==> src/rtl/round_sequencer.sv <==
// Round/stage sequencer: launches each datapath stage in turn, waits for its
// completion pulse, and ping-pongs the buffer bank between stages.
module round_sequencer #(
   parameter int NUM_ROUNDS = 24,
   parameter int NUM_STAGES = 5,
   parameter int TIMEOUT    = 1023
) (
   input  logic                  clk,
   input  logic                  rst,
   input  logic                  start,
   input  logic [NUM_STAGES-1:0] stage_done,
   output logic [NUM_STAGES-1:0] stage_start,
   output logic [2:0]            stage_idx,
   output logic [4:0]            round_idx,
   output logic                  bank_sel,
   output logic                  busy,
   output logic                  done,
   output logic                  err
);

   typedef enum logic [2:0] {
      IDLE,
      LAUNCH,
      WAIT,
      ADVANCE,
      FINISH
   } state_t;

   localparam logic [2:0]  LAST_STAGE = 3'(NUM_STAGES - 1);
   localparam logic [4:0]  LAST_ROUND = 5'(NUM_ROUNDS - 1);
   localparam logic [15:0] LAST_WAIT  = 16'(TIMEOUT - 1);

   state_t          state, state_n;
   logic [2:0]      stage_n;
   logic [4:0]      round_n;
   logic            bank_n, err_n;
   logic [15:0]     wait_cnt, wait_n;
   logic [NUM_STAGES-1:0] sel_mask;
   logic            hit, stray;

   assign sel_mask = NUM_STAGES'(1) << stage_idx;
   assign hit      = (state == WAIT) && |(stage_done & sel_mask);
   // Any completion bit not belonging to the stage currently awaited is stray.
   assign stray    = (state == WAIT) ? |(stage_done & ~sel_mask)
                                     : (state != IDLE) && |stage_done;

   // NOTE: all sequential state uses non-blocking assignments so every
   // register samples the pre-edge values computed by the comb block.
   always_ff @(posedge clk) begin
      if (rst) begin
         state     <= IDLE;
         stage_idx <= '0;
         round_idx <= '0;
         bank_sel  <= 1'b0;
         err       <= 1'b0;
         wait_cnt  <= '0;
      end else begin
         state     <= state_n;
         stage_idx <= stage_n;
         round_idx <= round_n;
         bank_sel  <= bank_n;
         err       <= err_n;
         wait_cnt  <= wait_n;
      end
   end

   // NOTE: every comb output gets a hold default first, so no path can infer a latch.
   always_comb begin
      state_n = state;
      stage_n = stage_idx;
      round_n = round_idx;
      bank_n  = bank_sel;
      err_n   = err | stray;
      wait_n  = wait_cnt;
      unique case (state)
         IDLE: begin
            if (start) begin
               stage_n = '0;
               round_n = '0;
               bank_n  = 1'b0;
               err_n   = 1'b0;
               state_n = LAUNCH;
            end
         end
         LAUNCH: begin
            wait_n  = '0;
            state_n = WAIT;
         end
         WAIT: begin
            if (hit) begin
               state_n = ADVANCE;
            end else if (wait_cnt == LAST_WAIT) begin
               err_n   = 1'b1;
               state_n = FINISH;
            end else begin
               wait_n = wait_cnt + 16'd1;
            end
         end
         ADVANCE: begin
            bank_n = ~bank_sel;
            if (stage_idx < LAST_STAGE) begin
               stage_n = stage_idx + 3'd1;
               state_n = LAUNCH;
            end else if (round_idx < LAST_ROUND) begin
               stage_n = '0;
               round_n = round_idx + 5'd1;
               state_n = LAUNCH;
            end else begin
               state_n = FINISH;
            end
         end
         FINISH:  state_n = IDLE;
         default: state_n = IDLE;
      endcase
   end

   // Moore outputs: decoded purely from registered state and counters.
   assign stage_start = (state == LAUNCH) ? sel_mask : '0;
   assign busy        = (state != IDLE);
   assign done        = (state == FINISH);

endmodule

==> config.mk <==
export PLATFORM = ihp-sg13g2
export DESIGN_NAME = round_sequencer
export DESIGN_NICKNAME = d
export VERILOG_FILES = /design/src/rtl/round_sequencer.sv
export SDC_FILE = /design/constraint.sdc
export NUM_CORES = 1
export LEC_CHECK = 0
export BUFFER_PORTS_ARGS = -buffer_cell sg13g2_buf_2
export CAP_MARGIN = 20
export CORE_ASPECT_RATIO = 1.25
export CORE_UTILIZATION = 58
export CTS_CLUSTER_SIZE = 8
export DETAILED_ROUTE_END_ITERATION = 8
export PLACE_DENSITY = 0.81
export SLEW_MARGIN = 25
export SYNTH_ARGS = -nofsm -noshare
export SYNTH_HDL_FRONTEND = slang
export SYNTH_SLANG_ARGS = --single-unit
==> constraint.sdc <==
create_clock -name clk -period 1.6 [get_ports clk]
set_clock_uncertainty 0.1 [all_clocks]
set_input_delay 0.24 -clock clk [delete_from_list [all_inputs] [get_ports clk]]
set_output_delay 0.24 -clock clk [all_outputs]
set_load 0.02 [all_outputs]
==> metrics, run 1 <==
Lkg Pwr=approximately 120 nW; Tcrit/Tclk final=approximately nine tenths; initial antenna violation count=0; commonest non-fill, non-tap cells in the layout=29 x dfrbpq_1, 29 x tiehi, 25 x buf_2; Yosys Warn Count=1; share of the synthesized area in the top cell type=between 40 and 50%; Core ar.=roughly 5600 um^2; H-Tree Depth=3; crit-path most repeated cell=nand4_1; Synth Register Bits=29; Pwr Density=between 300 and 400 nW/um^2; worst vdd ir=0.00338 V; Avg WL per Cell=20.2 um; number of global-route vias before repair=between 1500 and 2000; Syn Area/Cell=14.7 um^2; total power=1.51 mW; R2R cell count=6; Final TNS setup=0 ns; hold_buf cts=0; arrival time worst endpoint=~1.4 ns; die area=about 12000 um^2; CP Max Fanout=5; CTS buffer count=9; clock insertion delay at the later pin of the skew report=0.21 ns; DRT Pass-1 Iters=4; worst path bufs/invs=1; # setup viols final=0; Final min period=1.43 ns; placed cell areas=3800 um^2; Post-Syn Area=between 3000 and 4000 um^2; slowest stage delay, CP=~0.28 ns; routed length on Metal2=3460 um; critical path depth=6; worst path cell trace=nand4_1, nor4_2, nand4_1, buf_1, or3_1, a21oi_1; GRT Overall Usage=under 10%; final HPWL from detailed placement=4760 um; TAP cells=0; Clock transition at path regs=~0.040 ns; via count=between 1500 and 2000; first-pass GRT wire length=slightly below 10000 um; MaxCap Viol Count=0; row count=22; Nets=just over 300; CTS root buf=buf_4; ranking of synthesized cells by area=dfrbpq_1 42%, a21oi_1 5.7%, mux2_1 4.9%; slowest CP cell=nor4_2; grt ovf=0; Critical Path Start Type=register; P&R area growth vs syn=19.0%; pins over their fanout limit=0; buffer depth of the longest clock path=2; Metal3 routed WL=between 2000 and 2500 um; Non-Filler Instances=a little over 300; hold depth=2; Vias/cell=roughly 5.8; synthesized instance count=~230; outcome=finished clean; Hold Fails Final Rpt=0; 1st-iter DRT viols=129; largest net degree at the start of global routing=9; post-route ant nets=0; Metal4 Wirelength=345 um; largest area contributor in the netlist=dfrbpq_1; GPL Wtd Cong=slightly below 0.5; family with the most delay on the worst path=simple AND/OR/NAND/NOR gates; Worst EP required=between 1.5 and 2 ns; Starting Density=roughly 60%; # diodes=0; Worst slew margin=87.5%; Setup crit end kind=register; final WL=around 6000 um; Final Cell Area=roughly 4000 um^2; ratio of cells with drive above 1 in the final layout=~14%; CTS tree=built; Die Ht=120 um; Remaining DRCs=0; worst-case hold slack=~0.085 ns; Least-Margin Pin Slew=around 0.31 ns; ys flop type=dfrbpq_1; RSZ-0062 raised after global routing=false; die width=103 um; buffers added on ports=24; Hold WC Path Type=input port to register; fmax=0.699 GHz; share of the yosys chip area belonging to registers=about 42%; Cells after DPL=286; unique cell type count in the Yosys netlist=31; clk sinks=29; Max Transition Viols Final=0; Setup CP Type=register to register; I/O Pins=25
-- worst register-to-register path: stages (launching register included) --
cell,delay [ns]
dfrbpq_1,0.22
nand4_1,0.20
nor4_2,0.28
nand4_1,0.15
buf_1,0.13
or3_1,0.14
a21oi_1,0.08
-- sequential cells by signal (all words and copies together) (netlist names) --
register and count:
stage_idx 3, state 3, err 1, round_idx 5
bank_sel 1, wait_cnt 16
-- cells in the mapped netlist (all sizes together) (3+ instances only) --
cell,count
nor2b,5
nand3b,5
buf,10
nor3,12
o21ai,17
inv,14
nand3,10
and2,16
a21oi,21
and4,3
or2,3
mux2,9
nand2,14
nor2,22
a22oi,8
nand4,11
nor4,6
dfrbpq,29
or4,3
-- what timing repair did --
| action | 4_1_cts | 5_1_grt |
|---|---|---|
| pin swaps | 0 | 2 |
| setup buffers | 0 | 4 |
| resized for setup | 1 | 0 |
| gates cloned | 0 | 0 |
| endpoints found under the setup margin | 1 | 2 |
-- per-stage QoR --
step	util, %	worst slack (ns)
final	70.9	0.169
after global placement	67.5	0.150
after floorplan	-	0.243
after global routing	70.9	0.0571
after CTS	70.1	0.0769
after detailed placement	67.5	0.126
-- area by class of cell --
class,count,area (um^2)
Clock buffer,9,131
Clock inverter,3,16.3
Fill cell,290,1640
Inverter,14,76.2
Multi-Input combinational cell,174,1760
Sequential cell,29,1420
Tie cell,29,210
Timing Repair Buffer,44,379
-- logic make-up after synthesis --
| family | Yosys count | share of synthesized area (%) |
|---|---|---|
| other | 1 | 0.216 |
| buffers and inverters | 24 | 5.14 |
| muxes | 9 | 4.87 |
| xor gates and xnor gates | 3 | 1.30 |
| and+or+nand+nor | 115 | 32.9 |
| DFF | 29 | 42.4 |
| AOI/OAI and AO/OA | 47 | 13.2 |
-- path summary, 6_finish.rpt --
path	startpoint	end	slack, ns
max	wait_cnt[5]	wait_cnt[13]	0.17
min	rst	err	0.09
max reg2reg	wait_cnt[5]	wait_cnt[13]	0.17
min reg2reg	bank_sel	bank_sel	0.23
-- metal layers --
metal   up-vias  share of wire, %  global-route usage, %
Metal1      950                 -                      -
Metal3       60                38                   9.78
Metal5        -                 0                      0
Metal2      748                57                   20.9
Metal4        0               5.7                      0
-- power by group --
part	switching [mW]	internal (mW)
Combinational	0.0815	0.0441
Sequential	0.00671	0.993
Clock	0.173	0.211
Note: power is estimated with default switching activity, not from simulation.
==> run 2: changes to the inputs <==
--- a/config.mk
+++ b/config.mk
@@ -8,10 +8,10 @@
 export BUFFER_PORTS_ARGS = -buffer_cell sg13g2_buf_2
 export CAP_MARGIN = 20
 export CORE_ASPECT_RATIO = 1.25
-export CORE_UTILIZATION = 58
+export CORE_UTILIZATION = 50
 export CTS_CLUSTER_SIZE = 8
 export DETAILED_ROUTE_END_ITERATION = 8
-export PLACE_DENSITY = 0.81
+export PLACE_DENSITY = 0.71
 export SLEW_MARGIN = 25
 export SYNTH_ARGS = -nofsm -noshare
 export SYNTH_HDL_FRONTEND = slang
==> metrics, run 2 (same netlist as run 1, synthesis figures left out) <==
MaxCap Viol Count=0 (unchanged); 1st-iter DRT viols=83 (was 129); GRT Overall Usage=6.90% (was 7.25%); buffers added on ports=24 (unchanged); total power=1.52 mW (was 1.51 mW); Reg with most FFs=wait_cnt (unchanged); Clock transition at path regs=0.04 ns (about the same); number of global-route vias before repair=1717 (was 1658); CTS buffer count=9 (unchanged); max FFs per register=16 (unchanged); Setup CP Type=register to output pin (was register to register); post-route ant nets=0 (unchanged); Post-CTS Setup Bufs=0 (unchanged); family with the most delay on the worst path=simple AND/OR/NAND/NOR gates (unchanged); clock insertion delay at the later pin of the skew report=0.23 ns (was 0.21 ns); CTS tree=built (unchanged); DRT Pass-1 Iters=4 (unchanged); RSZ-0062 raised after global routing=false (unchanged); Max Transition Viols Final=0 (unchanged); CTS root buf=buf_4 (unchanged); worst path bufs/invs=1 (unchanged); P&R area growth vs syn=17.0% (was 19.0%); commonest non-fill, non-tap cells in the layout=29 x dfrbpq_1, 29 x tiehi, 25 x buf_2 (unchanged); Pwr Density=386 nW/um^2 (was 378 nW/um^2); worst vdd ir=0.00240 V (was 0.00338 V); Core ar.=6340 um^2 (was 5630 um^2); Reg area=1420 um^2 (unchanged); Remaining DRCs=0 (unchanged); slowest stage delay, CP=0.21 ns (was 0.28 ns); Final TNS setup=0 ns (unchanged); buffer depth of the longest clock path=2 (unchanged); post-CTS resize count=0 (was 1); Starting Density=52.9% (was 59.6%); largest net degree at the start of global routing=9 (unchanged); hold_buf cts=0 (unchanged); worst reg-to-reg setup slack=0.16 ns (was 0.17 ns); Least-Margin Pin Slew=0.328 ns (was 0.312 ns); I/O Pins=25 (unchanged); routed length on Metal2=3760 um (was 3460 um); die area=13700 um^2 (was 12400 um^2); CP Max Fanout=8 (was 5); post-layout util=61.9% (was 70.9%); outcome=finished clean (unchanged); Setup crit end kind=output pin (was register); initial antenna violation count=0 (unchanged); Hold Fails Final Rpt=0 (unchanged); # setup viols final=0 (unchanged); arrival time worst endpoint=1.12 ns (was 1.42 ns); H-Tree Depth=3 (unchanged); row count=23 (was 22); die width=108 um (was 103 um); Worst slew margin=86.9% (was 87.5%); pins over their fanout limit=0 (unchanged); TAP cells=0 (unchanged); first-pass GRT wire length=10400 um (was 9800 um); final HPWL from detailed placement=4830 um (was 4760 um); Worst EP required=1.26 ns (was 1.59 ns); Tcrit/Tclk final=91.4% (was 89.5%); worst path cell trace=nor2b_1, nand2_2, nor4_1, buf_2 (was nand4_1, nor4_2, nand4_1, buf_1, or3_1, a21oi_1); Critical Path Start Type=register (unchanged); fmax=0.684 GHz (was 0.699 GHz); final WL=6250 um (was 6100 um); via count=1727 (was 1758); multi-input logic area=1760 um^2 (unchanged); fill count=353 (was 290); Final min period=1.46 ns (was 1.43 ns); clk sinks=29 (unchanged); GPL Wtd Cong=0.474 (was 0.496); Metal4 Wirelength=148 um (was 345 um); slowest CP cell=dfrbpq_1 (was nor4_2); ratio of cells with drive above 1 in the final layout=13.9% (was 14.2%); Die Ht=127 um (was 120 um); Lkg Pwr=164 nW (was 117 nW); Metal3 routed WL=2330 um (was 2300 um); Vias/cell=5.85 (was 5.82); Largest regs=wait_cnt: 16 flops, round_idx: 5 flops (unchanged); Avg WL per Cell=21.2 um (was 20.2 um); # diodes=0 (unchanged); Nets=302 (was 309); grt ovf=0 (unchanged); Hold WC Path Type=input port to register (unchanged)
run 2: cell types whose count changed in the layout (fill, tap and decap cells not counted):
cell	previous run	this run
buf_1	17	12
buf_4	11	9
run 2: final timing paths:
check,from,endpoint,cells past startpoint
worst max-delay path,state[0],stage_start[1],4
worst min-delay path,rst,round_idx[1],2
worst max register to register,stage_idx[2],wait_cnt[7],6
worst min register to register,bank_sel,bank_sel,2
run 2: layout make-up:
type | count | share of cell area (%)
sequential | 29 | 36.2
clock buffer | 9 | 3.33
multi-input combinational | 174 | 44.8
tie | 29 | 5.36
timing repair buffer | 37 | 7.99
clock inverter | 3 | 0.416
inverter | 14 | 1.94
run 2: metrics by stage:
stage          instance area [um^2]  setup WS, ns  hold slack [ns]  instances
3_5_place_dp                   3780         0.175            0.209        283
6_report                       3930         0.138           0.0904        295
5_1_grt                        3930       0.00956           0.0805        295
2_1_floorplan                  3560         0.243            0.186        256
4_1_cts                        3920        0.0572           0.0816        295
3_3_place_gp                   3780         0.211            0.204        283
run 2: per-layer routing:
layer	share of wire [%]	track usage, %	vias to the layer above
Metal3	37	8.59	30
Metal4	2.4	0.144	0
Metal2	60	20.8	757
Metal5	0	0	-
Metal1	-	-	940
run 2: power breakdown:
part	total, mW	switching [mW]	internal (mW)
sequential	0.998	0.00603	0.992
clock	0.399	0.188	0.211
combinational	0.118	0.0810	0.0374
total	1.52	0.275	1.24
